This run uses the ASAP7 PDK with modified .lib files. The gates' delay, capacitance and power values were changed, so the results differ from those of the original ASAP7. The other PDK files (.lef, .gds, wire RC) are unchanged.

$ cat src/rtl/ex_flag_stage.sv
// EX->MEM boundary register with the {Z,V,N} flag register, branch-condition evaluation and sticky halt.
// Optional macro FLAG_BYPASS_EN: branch evaluation sees the flags being written this cycle.
module ex_flag_stage #(
  parameter int          DATA_W   = 16,
  parameter logic [2:0]  FLAG_RST = 3'b000
) (
  input  logic              clk,
  input  logic              rst,
  input  logic              ex_valid,
  input  logic [3:0]        ex_opcode,
  input  logic [DATA_W-1:0] ex_result,
  input  logic              ex_ovf,
  input  logic [3:0]        ex_dst,
  input  logic              ex_wr_en,
  input  logic              stall,
  input  logic              flush,
  input  logic              br_eval,
  input  logic [2:0]        br_cond,
  output logic              mem_valid,
  output logic [DATA_W-1:0] mem_result,
  output logic [3:0]        mem_dst,
  output logic              mem_wr_en,
  output logic [2:0]        flags,
  output logic              br_taken,
  output logic              halted
);

  localparam logic [3:0] OP_ADD = 4'b0000;
  localparam logic [3:0] OP_SUB = 4'b0001;
  localparam logic [3:0] OP_XOR = 4'b0010;
  localparam logic [3:0] OP_SLL = 4'b0100;
  localparam logic [3:0] OP_SRA = 4'b0101;
  localparam logic [3:0] OP_ROR = 4'b0110;
  localparam logic [3:0] OP_HLT = 4'b1111;

  // Flags are packed {Z,V,N}; GE reduces to Z | ~N.
  function automatic logic cond_eval(input logic [2:0] cond, input logic [2:0] f);
    logic z, v, n;
    z = f[2];
    v = f[1];
    n = f[0];
    case (cond)
      3'b000:  cond_eval = ~z;
      3'b001:  cond_eval = z;
      3'b010:  cond_eval = ~z & ~n;
      3'b011:  cond_eval = n;
      3'b100:  cond_eval = z | (~z & ~n);
      3'b101:  cond_eval = n | z;
      3'b110:  cond_eval = v;
      default: cond_eval = 1'b1;
    endcase
  endfunction

  // ---- stage p0: EX-side decode, flag next-state, branch evaluation ----
  logic       load_p0;
  logic       is_hlt_p0;
  logic       res_zero_p0;
  logic [2:0] flags_nxt_p0;
  logic [2:0] flags_br_p0;

  assign load_p0     = ~flush & ~stall & ex_valid & ~halted;
  assign is_hlt_p0   = (ex_opcode == OP_HLT);
  assign res_zero_p0 = (ex_result == '0);

  always_comb begin
    flags_nxt_p0 = flags;
    if (load_p0) begin
      case (ex_opcode)
        OP_ADD, OP_SUB:
          flags_nxt_p0 = {res_zero_p0, ex_ovf, ex_result[DATA_W-1]};
        OP_XOR, OP_SLL, OP_SRA, OP_ROR:
          flags_nxt_p0 = {res_zero_p0, flags[1], flags[0]};
        default:
          flags_nxt_p0 = flags;
      endcase
    end
  end

`ifdef FLAG_BYPASS_EN
  assign flags_br_p0 = flags_nxt_p0;
`else
  assign flags_br_p0 = flags;
`endif

  assign br_taken = br_eval & cond_eval(br_cond, flags_br_p0);

  // ---- stage p1: MEM-side registers ----
  always_ff @(posedge clk) begin
    if (rst) begin
      mem_valid  <= 1'b0;
      mem_result <= '0;
      mem_dst    <= '0;
      mem_wr_en  <= 1'b0;
      flags      <= FLAG_RST;
      halted     <= 1'b0;
    end else if (flush) begin
      mem_valid <= 1'b0;
      mem_wr_en <= 1'b0;
    end else if (!stall) begin
      if (load_p0) begin
        mem_valid  <= 1'b1;
        mem_result <= ex_result;
        mem_dst    <= ex_dst;
        // HLT retires as a valid slot but never writes the register file.
        mem_wr_en  <= ex_wr_en & ~is_hlt_p0;
        flags      <= flags_nxt_p0;
        if (is_hlt_p0)
          halted <= 1'b1;
      end else begin
        mem_valid <= 1'b0;
        mem_wr_en <= 1'b0;
      end
    end
  end

endmodule

$ cat config.mk
export PLATFORM = asap7
export DESIGN_NAME = ex_flag_stage
export DESIGN_NICKNAME = d
export VERILOG_FILES = /design/src/rtl/ex_flag_stage.sv
export SDC_FILE = /design/constraint.sdc
export NUM_CORES = 1
export LEC_CHECK = 0
export BC_NLDM_LIB_FILES = /design/modified/asap7sc7p5t_AO_RVT_FF_nldm_211120.lib /design/modified/asap7sc7p5t_INVBUF_RVT_FF_nldm_220122.lib /design/modified/asap7sc7p5t_OA_RVT_FF_nldm_211120.lib /design/modified/asap7sc7p5t_SIMPLE_RVT_FF_nldm_211120.lib /design/modified/asap7sc7p5t_SEQ_RVT_FF_nldm_220123.lib
export BUFFER_PORTS_ARGS = -buffer_cell BUFx4_ASAP7_75t_R
export CAP_MARGIN = 10
export CORE_MARGIN = 0.5
export CORE_UTILIZATION = 35
export CORNER = BC
export DETAILED_ROUTE_END_ITERATION = 12
export SYNTH_ARGS = -nofsm -noshare
export SYNTH_HDL_FRONTEND = slang
export SYNTH_SLANG_ARGS = --single-unit
$ cat constraint.sdc
# times in ps, capacitances in fF
create_clock -name clk -period 260 [get_ports clk]
set_input_delay 52 -clock clk [delete_from_list [all_inputs] [get_ports clk]]
set_output_delay 52 -clock clk [all_outputs]
set_load 10 [all_outputs]
$ cat asap7_excerpts/config.mk
# Excerpt of asap7/config.mk
# A value set with ?= is a default, which the design's own settings replace.
export DONT_USE_CELLS          = *x1p*_ASAP7* *xp*_ASAP7*
export DONT_USE_CELLS          += SDF* ICG*
export PLACE_DENSITY ?= 0.60
export MIN_ROUTING_LAYER       ?= M2
export MIN_CLK_ROUTING_LAYER   ?= M4
export MAX_ROUTING_LAYER       ?= M7
$ cat asap7_excerpts/tech.lef
# Excerpt of asap7/lef/asap7_tech_1x_201209.lef
LAYER M2
  TYPE ROUTING ;
  DIRECTION HORIZONTAL ;
  WIDTH 0.018 ;
  PITCH 0.045 0.036 ;
END M2
LAYER M3
  TYPE ROUTING ;
  DIRECTION VERTICAL ;
  PITCH 0.036 ;
  WIDTH 0.018 ;
END M3
LAYER M4
  TYPE ROUTING ;
  DIRECTION HORIZONTAL ;
  PITCH 0.048 ;
  WIDTH 0.024 ;
END M4
LAYER M5
  TYPE ROUTING ;
  DIRECTION VERTICAL ;
  PITCH 0.048 ;
  WIDTH 0.024 ;
END M5
LAYER M6
  TYPE ROUTING ;
  DIRECTION HORIZONTAL ;
  PITCH 0.064 ;
  WIDTH 0.032 ;
END M6
LAYER M7
  TYPE ROUTING ;
  DIRECTION VERTICAL ;
  PITCH 0.064 ;
  WIDTH 0.032 ;
  TYPE ROUTING ;
  DIRECTION VERTICAL ;
END M7
# Excerpt of asap7/lef/asap7sc7p5t_28_R_1x_220121a.lef
SITE asap7sc7p5t
  CLASS CORE ;
  SIZE 0.054 BY 0.270 ;
END asap7sc7p5t
$ cat asap7_excerpts/setRC.tcl
# Excerpt of asap7/setRC.tcl
# Resistance in kohm and capacitance in fF, per um of wire. Final timing uses extracted values instead.
set_layer_rc -layer M2 -resistance 4.62311E-02 -capacitance 1.84542E-01
set_layer_rc -layer M3 -resistance 3.63251E-02 -capacitance 1.53955E-01
set_layer_rc -layer M4 -resistance 2.03083E-02 -capacitance 1.89434E-01
set_layer_rc -layer M5 -resistance 1.93005E-02 -capacitance 1.71593E-01
set_layer_rc -layer M6 -resistance 1.18619E-02 -capacitance 1.76146E-01
set_layer_rc -layer M7 -resistance 1.25311E-02 -capacitance 1.47030E-01
set_wire_rc -signal -resistance 3.23151E-02 -capacitance 1.73323E-01
set_wire_rc -clock -resistance 5.13971E-02 -capacitance 1.44549E-01
$ cat asap7_excerpts/modified/cells.lib
/* modified .lib (not the original values) */
/* Excerpt of the modified library that the flow read. Cells: for some kinds of gate, the type with
   the most total area after synthesis. It also covers part of the worst setup path after synthesis.
   Delay tables are given for some arcs of that path, cut to the rows and columns near its slews and
   loads. Where several tables fit an arc's edges, the slowest sets its delay; tables that set no
   delay on this path are left out. The other tables are samples, cut to their first index points.
   Units and nominal conditions, the same in each file, are given once. Other cells, attributes and
   tables are omitted. */
/* /design/modified/asap7sc7p5t_AO_RVT_FF_nldm_211120.lib (modified) */
library (asap7sc7p5t_AO_RVT_FF_nldm_211120) {
  delay_model : table_lookup;
  capacitive_load_unit (1,ff);
  leakage_power_unit : "1pW";
  time_unit : "1ps";
  voltage_unit : "1V";
  input_threshold_pct_fall : 50;
  input_threshold_pct_rise : 50;
  nom_voltage : 0.77;
  output_threshold_pct_fall : 50;
  output_threshold_pct_rise : 50;
  slew_lower_threshold_pct_fall : 10;
  slew_lower_threshold_pct_rise : 10;
  slew_upper_threshold_pct_fall : 90;
  slew_upper_threshold_pct_rise : 90;
  lu_table_template (delay_template_7x7_x1) {
    variable_1 : input_net_transition;
    variable_2 : total_output_net_capacitance;
  }
  cell (AO21x1_ASAP7_75t_R) {
    area : 0.08748;
    pin (Y) {
      direction : output;
      function : "(A1 * A2) + (B)";
      timing () {
        related_pin : "A2";
        timing_sense : positive_unate;
        timing_type : combinational;
        cell_fall (delay_template_7x7_x1) {
          index_1 ("10, 20");
          index_2 ("0.72, 1.44");
          values ( \
            "15.7885, 18.0805", \
            "18.5404, 20.8645" \
          );
        }
      }
    }
    pin (A1) {
      direction : input;
      capacitance : 0.632408;
      rise_capacitance : 0.632408;
      fall_capacitance : 0.623829;
    }
    pin (A2) {
      direction : input;
      capacitance : 0.646856;
      rise_capacitance : 0.646856;
      fall_capacitance : 0.646681;
    }
    pin (B) {
      direction : input;
      capacitance : 0.647152;
      rise_capacitance : 0.639354;
      fall_capacitance : 0.647152;
    }
  }
  cell (AO32x1_ASAP7_75t_R) {
    area : 0.11664;
    leakage_power () {
      value : 94.0172;
    }
    pin (Y) {
      direction : output;
      function : "(A1 * A2 * A3) + (B1 * B2)";
      timing () {
        related_pin : "B2";
        timing_sense : positive_unate;
        timing_type : combinational;
        when : "(A1 * A2 * !A3 * B1)";
        cell_fall (delay_template_7x7_x1) {
          index_1 ("5, 10, 20");
          index_2 ("5.76, 11.52");
          values ( \
            "36.8732, 51.2831", \
            "38.3787, 52.7985", \
            "41.705, 56.1179" \
          );
        }
      }
    }
    pin (A1) {
      direction : input;
      capacitance : 0.567052;
      rise_capacitance : 0.562054;
      fall_capacitance : 0.567052;
    }
    pin (A2) {
      direction : input;
      capacitance : 0.479132;
      rise_capacitance : 0.479132;
      fall_capacitance : 0.475716;
    }
    pin (A3) {
      direction : input;
      capacitance : 0.527797;
      rise_capacitance : 0.527797;
      fall_capacitance : 0.524109;
    }
    pin (B1) {
      direction : input;
      capacitance : 0.495627;
      rise_capacitance : 0.494862;
      fall_capacitance : 0.495627;
    }
    pin (B2) {
      direction : input;
      capacitance : 0.451951;
      rise_capacitance : 0.451951;
      fall_capacitance : 0.446714;
    }
  }
}
/* /design/modified/asap7sc7p5t_INVBUF_RVT_FF_nldm_220122.lib (modified) */
library (asap7sc7p5t_INVBUF_RVT_FF_nldm_211120) {
  lu_table_template (delay_template_7x7_x1) {
    variable_1 : input_net_transition;
    variable_2 : total_output_net_capacitance;
  }
  power_lut_template (power_template_7x7_x1) {
    variable_1 : input_transition_time;
    variable_2 : total_output_net_capacitance;
  }
  cell (BUFx2_ASAP7_75t_R) {
    area : 0.0729;
    leakage_power () {
      value : 99.1556;
    }
    pin (Y) {
      direction : output;
      function : "A";
      timing () {
        related_pin : "A";
        timing_sense : positive_unate;
        timing_type : combinational;
        cell_rise (delay_template_7x7_x1) {
          index_1 ("5, 10, 20");
          index_2 ("1.44, 2.88, 5.76");
          values ( \
            "12.9613, 15.2973, 19.4394", \
            "14.5188, 16.8487, 20.9934", \
            "17.2788, 19.5942, 23.7283" \
          );
        }
      }
      internal_power () {
        related_pin : "A";
        rise_power (power_template_7x7_x1) {
          index_1 ("5, 10");
          index_2 ("1.44, 2.88, 5.76");
          values ( \
            "0.187005, 0.195539, 0.204597", \
            "0.181407, 0.188838, 0.197461" \
          );
        }
      }
    }
    pin (A) {
      direction : input;
      capacitance : 0.571272;
      rise_capacitance : 0.571272;
      fall_capacitance : 0.570939;
    }
  }
  cell (INVx1_ASAP7_75t_R) {
    area : 0.04374;
    leakage_power () {
      value : 56.426;
    }
    pin (Y) {
      direction : output;
      function : "!A";
      timing () {
        related_pin : "A";
        timing_sense : negative_unate;
        timing_type : combinational;
        cell_fall (delay_template_7x7_x1) {
          index_1 ("20, 40");
          index_2 ("5.76, 11.52");
          values ( \
            "32.2988, 52.3418", \
            "41.4198, 62.1785" \
          );
        }
      }
    }
    pin (A) {
      direction : input;
      capacitance : 0.567484;
      rise_capacitance : 0.567453;
      fall_capacitance : 0.567484;
    }
  }
}
/* /design/modified/asap7sc7p5t_OA_RVT_FF_nldm_211120.lib (modified) */
library (asap7sc7p5t_OA_RVT_FF_nldm_211120) {
  lu_table_template (delay_template_7x7_x1) {
    variable_1 : input_net_transition;
    variable_2 : total_output_net_capacitance;
  }
  power_lut_template (power_template_7x7_x1) {
    variable_1 : input_transition_time;
    variable_2 : total_output_net_capacitance;
  }
  cell (OA211x2_ASAP7_75t_R) {
    area : 0.11664;
    leakage_power () {
      value : 192.273;
    }
    pin (Y) {
      direction : output;
      function : "(A1 * B * C) + (A2 * B * C)";
      timing () {
        related_pin : "A1";
        timing_sense : positive_unate;
        timing_type : combinational;
        cell_rise (delay_template_7x7_x1) {
          index_1 ("5, 10");
          index_2 ("1.44, 2.88, 5.76");
          values ( \
            "19.1654, 22.0211, 26.7375", \
            "20.5709, 23.3318, 28.071" \
          );
        }
      }
      internal_power () {
        related_pin : "C";
        when : "(!A1 * A2 * B)";
        rise_power (power_template_7x7_x1) {
          index_1 ("5, 10, 20");
          index_2 ("1.44, 2.88");
          values ( \
            "0.191078, 0.196073", \
            "0.189306, 0.194132", \
            "0.187107, 0.191184" \
          );
        }
      }
    }
    pin (A1) {
      direction : input;
      capacitance : 0.384228;
      rise_capacitance : 0.381014;
      fall_capacitance : 0.384228;
    }
    pin (A2) {
      direction : input;
      capacitance : 0.404997;
      rise_capacitance : 0.404748;
      fall_capacitance : 0.404997;
    }
    pin (B) {
      direction : input;
      capacitance : 0.310282;
      rise_capacitance : 0.310282;
      fall_capacitance : 0.305507;
    }
    pin (C) {
      direction : input;
      capacitance : 0.317555;
      rise_capacitance : 0.317555;
      fall_capacitance : 0.311791;
    }
  }
}
/* /design/modified/asap7sc7p5t_SIMPLE_RVT_FF_nldm_211120.lib (modified) */
library (asap7sc7p5t_SIMPLE_RVT_FF_nldm_250407) {
  lu_table_template (delay_template_7x7) {
    variable_1 : input_net_transition;
    variable_2 : total_output_net_capacitance;
  }
  cell (AND2x2_ASAP7_75t_R) {
    area : 0.08748;
    cell_leakage_power : 90.4756;
    leakage_power () {
      value : 90.4756;
    }
    pin (Y) {
      direction : output;
      function : "(A * B)";
      timing () {
        related_pin : "A";
        timing_sense : positive_unate;
        timing_type : combinational;
        cell_rise (delay_template_7x7) {
          index_1 ("5, 10, 20");
          index_2 ("1.44, 2.88, 5.76");
          values ( \
            "24.1887, 28.3305, 35.4752", \
            "25.8032, 29.9411, 37.0763", \
            "28.6846, 32.8444, 40.0008" \
          );
        }
      }
    }
    pin (A) {
      direction : input;
      capacitance : 0.571182;
      rise_capacitance : 0.571182;
      fall_capacitance : 0.559778;
    }
    pin (B) {
      direction : input;
      capacitance : 0.582781;
      rise_capacitance : 0.5819;
      fall_capacitance : 0.582781;
    }
  }
  cell (NAND2x1_ASAP7_75t_R) {
    area : 0.08748;
    cell_leakage_power : 118.297;
    leakage_power () {
      value : 118.297;
    }
    pin (Y) {
      direction : output;
      function : "(!A) + (!B)";
      timing () {
        related_pin : "A";
        timing_sense : negative_unate;
        timing_type : combinational;
        cell_rise (delay_template_7x7) {
          index_1 ("5, 10");
          index_2 ("0.72, 1.44, 2.88");
          values ( \
            "8.53043, 10.7329, 15.0142", \
            "10.3334, 12.549, 16.8595" \
          );
        }
      }
    }
    pin (A) {
      direction : input;
      capacitance : 0.809235;
      rise_capacitance : 0.809235;
      fall_capacitance : 0.783983;
    }
    pin (B) {
      direction : input;
      capacitance : 0.810412;
      rise_capacitance : 0.809205;
      fall_capacitance : 0.810412;
    }
  }
  cell (NOR2x1_ASAP7_75t_R) {
    area : 0.08748;
    cell_leakage_power : 67.8919;
    leakage_power () {
      value : 67.8919;
    }
    pin (Y) {
      direction : output;
      function : "(!A * !B)";
      timing () {
        related_pin : "A";
        timing_sense : negative_unate;
        timing_type : combinational;
        cell_rise (delay_template_7x7) {
          index_1 ("5, 10");
          index_2 ("0.72, 1.44");
          values ( \
            "12.2873, 15.7083", \
            "14.4944, 18.0246" \
          );
        }
      }
    }
    pin (A) {
      direction : input;
      capacitance : 0.806186;
      rise_capacitance : 0.779035;
      fall_capacitance : 0.806186;
    }
    pin (B) {
      direction : input;
      capacitance : 0.817101;
      rise_capacitance : 0.817101;
      fall_capacitance : 0.81565;
    }
  }
  cell (OR3x1_ASAP7_75t_R) {
    area : 0.08748;
    pin (Y) {
      direction : output;
      function : "(A) + (B) + (C)";
      timing () {
        related_pin : "A";
        timing_sense : positive_unate;
        timing_type : combinational;
        cell_fall (delay_template_7x7) {
          index_1 ("80, 160");
          index_2 ("0.72, 1.44, 2.88");
          values ( \
            "59.3491, 64.169, 72.0461", \
            "77.3359, 82.5244, 90.7346" \
          );
        }
      }
    }
    pin (A) {
      direction : input;
      capacitance : 0.634084;
      rise_capacitance : 0.634084;
      fall_capacitance : 0.632893;
    }
    pin (B) {
      direction : input;
      capacitance : 0.594791;
      rise_capacitance : 0.583416;
      fall_capacitance : 0.594791;
    }
    pin (C) {
      direction : input;
      capacitance : 0.62688;
      rise_capacitance : 0.614168;
      fall_capacitance : 0.62688;
    }
  }
  cell (OR5x1_ASAP7_75t_R) {
    area : 0.11664;
    cell_leakage_power : 50.2165;
    leakage_power () {
      value : 50.2165;
    }
    pin (Y) {
      direction : output;
      function : "(A) + (B) + (C) + (D) + (E)";
    }
    pin (A) {
      direction : input;
      capacitance : 0.55032;
      rise_capacitance : 0.55032;
      fall_capacitance : 0.548473;
    }
    pin (B) {
      direction : input;
      capacitance : 0.506804;
      rise_capacitance : 0.495751;
      fall_capacitance : 0.506804;
    }
    pin (C) {
      direction : input;
      capacitance : 0.50486;
      rise_capacitance : 0.493271;
      fall_capacitance : 0.50486;
    }
    pin (D) {
      direction : input;
      capacitance : 0.505254;
      rise_capacitance : 0.492765;
      fall_capacitance : 0.505254;
    }
    pin (E) {
      direction : input;
      capacitance : 0.5448;
      rise_capacitance : 0.531515;
      fall_capacitance : 0.5448;
    }
  }
}
/* /design/modified/asap7sc7p5t_SEQ_RVT_FF_nldm_220123.lib (modified) */
library (asap7sc7p5t_SEQ_RVT_FF_nldm_220123) {
  lu_table_template (delay_template_7x7) {
    variable_1 : input_net_transition;
    variable_2 : total_output_net_capacitance;
  }
  power_lut_template (passive_power_template_7x1) {
    variable_1 : input_transition_time;
  }
  cell (DFFHQNx1_ASAP7_75t_R) {
    area : 0.2916;
    leakage_power () {
      value : 185.359;
    }
    pin (QN) {
      direction : output;
      function : "IQN";
      timing () {
        related_pin : "CLK";
        timing_sense : non_unate;
        timing_type : rising_edge;
        cell_rise (delay_template_7x7) {
          index_1 ("5, 10");
          index_2 ("0.72, 1.44, 2.88");
          values ( \
            "49.6197, 54.5167, 62.5234", \
            "51.9319, 56.7704, 64.7861" \
          );
        }
      }
    }
    pin (CLK) {
      direction : input;
      capacitance : 0.54811;
      rise_capacitance : 0.543321;
      fall_capacitance : 0.54811;
      internal_power () {
        when : "(!D * !QN)";
        fall_power (passive_power_template_7x1) {
          index_1 ("5, 10, 20");
          values ( \
            "0.773734, 0.767489, 0.76193" \
          );
        }
      }
    }
    pin (D) {
      direction : input;
      capacitance : 0.652417;
      rise_capacitance : 0.652417;
      fall_capacitance : 0.650219;
    }
    ff (IQN,IQNN) {
      clocked_on : "CLK";
      next_state : "!D";
    }
  }
}
The following results are with the modified .lib, not the original.
### The excerpt's cells in the synthesized netlist

Cells by type:

| cell type | count | area of all instances (um2) |
|---|---|---|
| DFFHQNx1 | 26 | 7.582 |
| OA211x2 | 23 | 2.683 |
| BUFx2 | 28 | 2.041 |
| NAND2x1 | 20 | 1.750 |
| INVx1 | 32 | 1.400 |
| OR5x1 | 4 | 0.467 |
| NOR2x1 | 4 | 0.350 |
| AND2x2 | 3 | 0.262 |
| OR3x1 | 3 | 0.262 |
| AO32x1 | 2 | 0.233 |
| AO21x1 | 2 | 0.175 |
| other types (8) | 16 | 1.575 |
| total | 163 | 18.779 |

### Worst setup path after synthesis, arc by arc

OpenSTA, ideal clock, no wires.

| start of the path | value |
|---|---|
| path type | reg-to-output |
| clock arrival at the launching flip-flop | 0.0 ps |

Arc by arc:

| cell type | timing arc | edges | input slew (ps) | output load (fF) | arc delay (ps) |
|---|---|---|---|---|---|
| DFFHQNx1 | CLK->QN | rise->rise | 0.0 | 2.21 | 56.5 |
| INVx1 | A->Y | rise->fall | 32.2 | 10.63 | 55.2 |
| OR3x1 | A->Y | fall->fall | 84.7 | 0.65 | 59.9 |
| AO21x1 | A2->Y | fall->fall | 17.9 | 0.45 | 17.1 |
| AO32x1 | B2->Y | fall->fall | 7.0 | 10.00 | 48.1 |

| at the end point | value |
|---|---|
| data arrival time | 236.8 ps |
| required time | 208.0 ps |
| setup slack | -28.8 ps |

The following results are with the modified .lib, not the original.
==> tab_implementation.tex <==
\begin{tabular}{lr}
\hline
Metric & Value \\
\hline
\multicolumn{2}{l}{\textbf{Logic synthesis}} \\
Synth async-reset ratio & 0\% \\
Sequential element share of the synthesized area & between 40\% and 50\% \\
Syn nets & 198 \\
Cell accounting for the most synthesized area & DFFHQNx1\_ASAP7\_75t\_R \\
Avg Inst Size Synth & 0.115 um\^{}2 \\
\#FFs+latches synth & 26 \\
Cell count after synthesis & $\sim$160 \\
Post-synth design cell area & 18.8 um\^{}2 \\
Library cell with the highest instance count after synthesis & INVx1\_ASAP7\_75t\_R \\
Most frequent cells after synthesis & INVx1\_ASAP7\_75t\_R (32), BUFx2\_ASAP7\_75t\_R (28), DFFHQNx1\_ASAP7\_75t\_R (26), OA211x2\_ASAP7\_75t\_R (23), NAND2x1\_ASAP7\_75t\_R (20) \\
Number of warnings issued by yosys & 1 \\
Most instantiated flip-flop cell in the synthesis netlist & DFFHQNx1\_ASAP7\_75t\_R \\
Main area contributors after synthesis & DFFHQNx1\_ASAP7\_75t\_R (40\%), OA211x2\_ASAP7\_75t\_R (14\%), BUFx2\_ASAP7\_75t\_R (11\%), NAND2x1\_ASAP7\_75t\_R (9.3\%), INVx1\_ASAP7\_75t\_R (7.5\%) \\
Count of unique library cells instantiated by Yosys & 19 \\
Top-area cell type share of the netlist area & 40.4\% \\
\multicolumn{2}{l}{\textbf{Global routing}} \\
Tot GR Track Use & 6.77\% \\
Overflow after GRT & 0 \\
Maximum number of pins on one net before global-route repair & 35 \\
Global-route wire length before repair & 597 um \\
Number of global-route vias before repair & 1,526 \\
\multicolumn{2}{l}{\textbf{Clock tree}} \\
Worst-skew pair later-pin latency & between 30 and 40 ps \\
Clock-pin slew of the registers on the worst-case setup and hold paths & about 33 ps \\
H-tree Lvls & 1 \\
Total CTS buffers & 3 \\
CTS tree & built \\
Root Buffer Master & BUFx2\_ASAP7\_75t\_R \\
Sink Count & 26 \\
Longest Clk Path Bufs & 2 \\
Hold-fix buffers, CTS & 0 \\
\multicolumn{2}{l}{\textbf{Setup path}} \\
Slowest CP cell & DFFHQNx1\_ASAP7\_75t\_R \\
Kind of end point of the critical path & output pin \\
CP Data Arrival Time & 226 ps \\
Top fanout value on the critical path & 3 \\
Critical path required time & 208 ps \\
Worst Setup Path Type & register to output pin \\
Sequence of cells on the critical path & BUFx3 -> INVx3 -> OR3x1 -> AO21x1 -> AO32x1 -> BUFx6f \\
Source of the worst register-to-register timing path & halted \\
Kind of start point of the critical path & register \\
Largest stage delay on the critical path & 67 ps \\
Setup slack, reg-to-reg & 28 ps \\
Startpoint of the most critical setup path & flags[2] \\
\multicolumn{2}{l}{\textbf{Placement}} \\
Placed cell count & 250 \\
Placed wire-length estimate & 282 um \\
Routability cong. & 0.533 \\
Instance area after placement & 24.7 um\^{}2 \\
Total of buffers placed on input and output ports & 61 \\
\multicolumn{2}{l}{\textbf{Route}} \\
Avg Vias per Cell & between 5 and 6 \\
Routed length on M2 & 128 um \\
Wire length per cell after detailed routing & approximately 1.4 um \\
Initial DRT Pass Iterations & 3 \\
Amount of wire on M4 after detailed routing & 27 um \\
Number of DRC violations after detailed-routing iteration 0 & 19 \\
Count of unresolved DRC violations after routing & 0 \\
Remaining antenna violation count & 0 \\
Total number of vias & 1,440 \\
M3 routed wirelength & between 150 and 200 um \\
Wirelength, routed & 352 um \\
\multicolumn{2}{l}{\textbf{Layout}} \\
Area growth from synthesis to layout & 34.2\% \\
Nets & 240 \\
Post-route core utilization & approximately half \\
Number of antenna repair diodes & 0 \\
Number of cells in the finished layout apart from fillers & 256 \\
Fraction of final layout cells sized beyond drive strength 1 & 51.5\% \\
Layout fillers & between 200 and 300 \\
Final instance area & 25.2 um\^{}2 \\
\multicolumn{2}{l}{\textbf{STA}} \\
Slew at the pin closest to its max-slew limit & between 90 and 100 ps \\
Final worst setup slack & -17.5 ps \\
Final number of hold-violating endpoints & 0 \\
Remaining max-slew budget at the tightest pin & 69.3\% \\
Unrepaired setup endpoints after global routing & true \\
Setup-violating endpoint count in the final report & 1 \\
Count of pins over their slew limit & 0 \\
Skew final & 3.05 ps \\
Maximum operating frequency & 3600 MHz \\
Time the worst path needs with I/O delays and setup & 278 ps \\
Fin crit share & 107\% \\
\multicolumn{2}{l}{\textbf{Floorplanning}} \\
Core Region & 50.8 um\^{}2 \\
Row count & 26 \\
Full die area & 69.3 um\^{}2 \\
IO Pins & 62 \\
Die extent in y & 8.32 um \\
Initial Utilization & around 37\% \\
Horizontal die dimension & 8.32 um \\
\multicolumn{2}{l}{\textbf{Run status}} \\
Violations in the final reports & negative setup slack \\
Run status & complete, but fails checks \\
\multicolumn{2}{l}{\textbf{Job}} \\
Number of violations of the max-capacitance limit & 0 \\
\multicolumn{2}{l}{\textbf{Min path}} \\
Class of the worst hold path & primary input to register \\
Worst Hold Launch & rst \\
\multicolumn{2}{l}{\textbf{Pwr}} \\
Leakage power summed over all cells & roughly 21 nW \\
Power density of the placed cells & $\sim$12,000 mW/mm\^{}2 \\
Maximum vdd ir drop & 2.46 mV \\
\hline
\end{tabular}
[registers in the layout (all words and copies together), names as in the netlist]
register	flops
mem_wr_en	1
flags	3
halted	1
mem_valid	1
mem_dst	4
mem_result	16
[power by group]
| part | internal [mW] | total [mW] | leakage, nW | switching [mW] |
|---|---|---|---|---|
| Combinational | 0.0350 | 0.0786 | 15.5 | 0.0436 |
| Sequential | 0.168 | 0.172 | 5.23 | 0.00336 |
| Clock | 0.0149 | 0.0616 | 0.205 | 0.0466 |
[stage by stage]
| stage | power [mW] | setup WS (ps) | hold WS (ps) | setup TNS, ps |
|---|---|---|---|---|
| finish | 0.312 | -17.5 | 27.1 | -17.5 |
| global route | 0.320 | -24.6 | 26.5 | -24.6 |
| CTS | 0.314 | -18.7 | 26.6 | -18.7 |
| detailed placement | 0.256 | -11.4 | 66.9 | -11.4 |
| global placement | 0.256 | -9.96 | 67.5 | -9.96 |
| floorplan | 0.231 | -3.07 | 48.9 | -3.10 |
[cells in the final DEF, fill, tap and decap left out]
master | synthesis | layout
AND2x2_ASAP7_75t_R | 3 | 3
AND3x1_ASAP7_75t_R | 1 | 1
AND4x1_ASAP7_75t_R | 2 | 2
AO21x1_ASAP7_75t_R | 2 | 2
AO32x1_ASAP7_75t_R | 2 | 2
BUFx2_ASAP7_75t_R | 28 | 3
BUFx3_ASAP7_75t_R | 0 | 4
BUFx4_ASAP7_75t_R | 0 | 60
BUFx6f_ASAP7_75t_R | 0 | 1
DFFHQNx1_ASAP7_75t_R | 26 | 26
INVx1_ASAP7_75t_R | 32 | 30
INVx2_ASAP7_75t_R | 1 | 2
INVx3_ASAP7_75t_R | 0 | 2
NAND2x1_ASAP7_75t_R | 20 | 20
NAND3x1_ASAP7_75t_R | 1 | 1
NOR2x1_ASAP7_75t_R | 4 | 4
OA211x2_ASAP7_75t_R | 23 | 23
OA21x2_ASAP7_75t_R | 2 | 2
OAI21x1_ASAP7_75t_R | 1 | 1
OR2x2_ASAP7_75t_R | 5 | 5
OR3x1_ASAP7_75t_R | 3 | 3
OR4x1_ASAP7_75t_R | 3 | 3
OR5x1_ASAP7_75t_R | 4 | 4
[final timing paths]
kind              cells after the start             to
hold / removal                        2         halted
hold reg to reg                       2     mem_dst[3]
setup / recovery                      6       br_taken
setup reg to reg                      5  mem_result[0]
[routing by layer]
metal,GRT usage (%),up-vias,share of wire (%)
M1,-,593,-
M2,13.4,720,36
M3,12.8,81,46
M4,3.24,46,7.7
M5,3.77,0,9.7
M6,0,0,0
M7,0,-,0
[layout make-up]
type / count / area, um^2 / area share, %
clock inverters: 1 / 0.0583 / 0.231
repair buffers: 65 / 6.62 / 26.3
well taps: 52 / 1.52 / 6.02
multi-input cells: 76 / 7.70 / 30.5
inverters: 33 / 1.52 / 6.02
clock buffers: 3 / 0.219 / 0.868
flip-flops and latches: 26 / 7.58 / 30.1
[worst max-delay path: cells and delay by family (launching register included)]
family,cells,cell delay (ps)
AOI/OAI and AO/OA,2,42
buffers and inverters,3,44
DFF,1,67
and+or+nand+nor,1,33
[cells by family after synthesis]
| logic type | after synthesis | share of synthesized area, % |
|---|---|---|
| buffers and inverters | 61 | 18.6 |
| and+or+nand+nor | 46 | 22.8 |
| AOI/OAI and AO/OA | 30 | 18.2 |
| DFF | 26 | 40.4 |
[repair_timing]
action / in CTS / in global routing
setup buffers: 2 / 0
setup endpoints to repair: 1 / 1
cloned: 0 / 0
resized for setup: 2 / 0
Power figures use the tool's default switching activity.
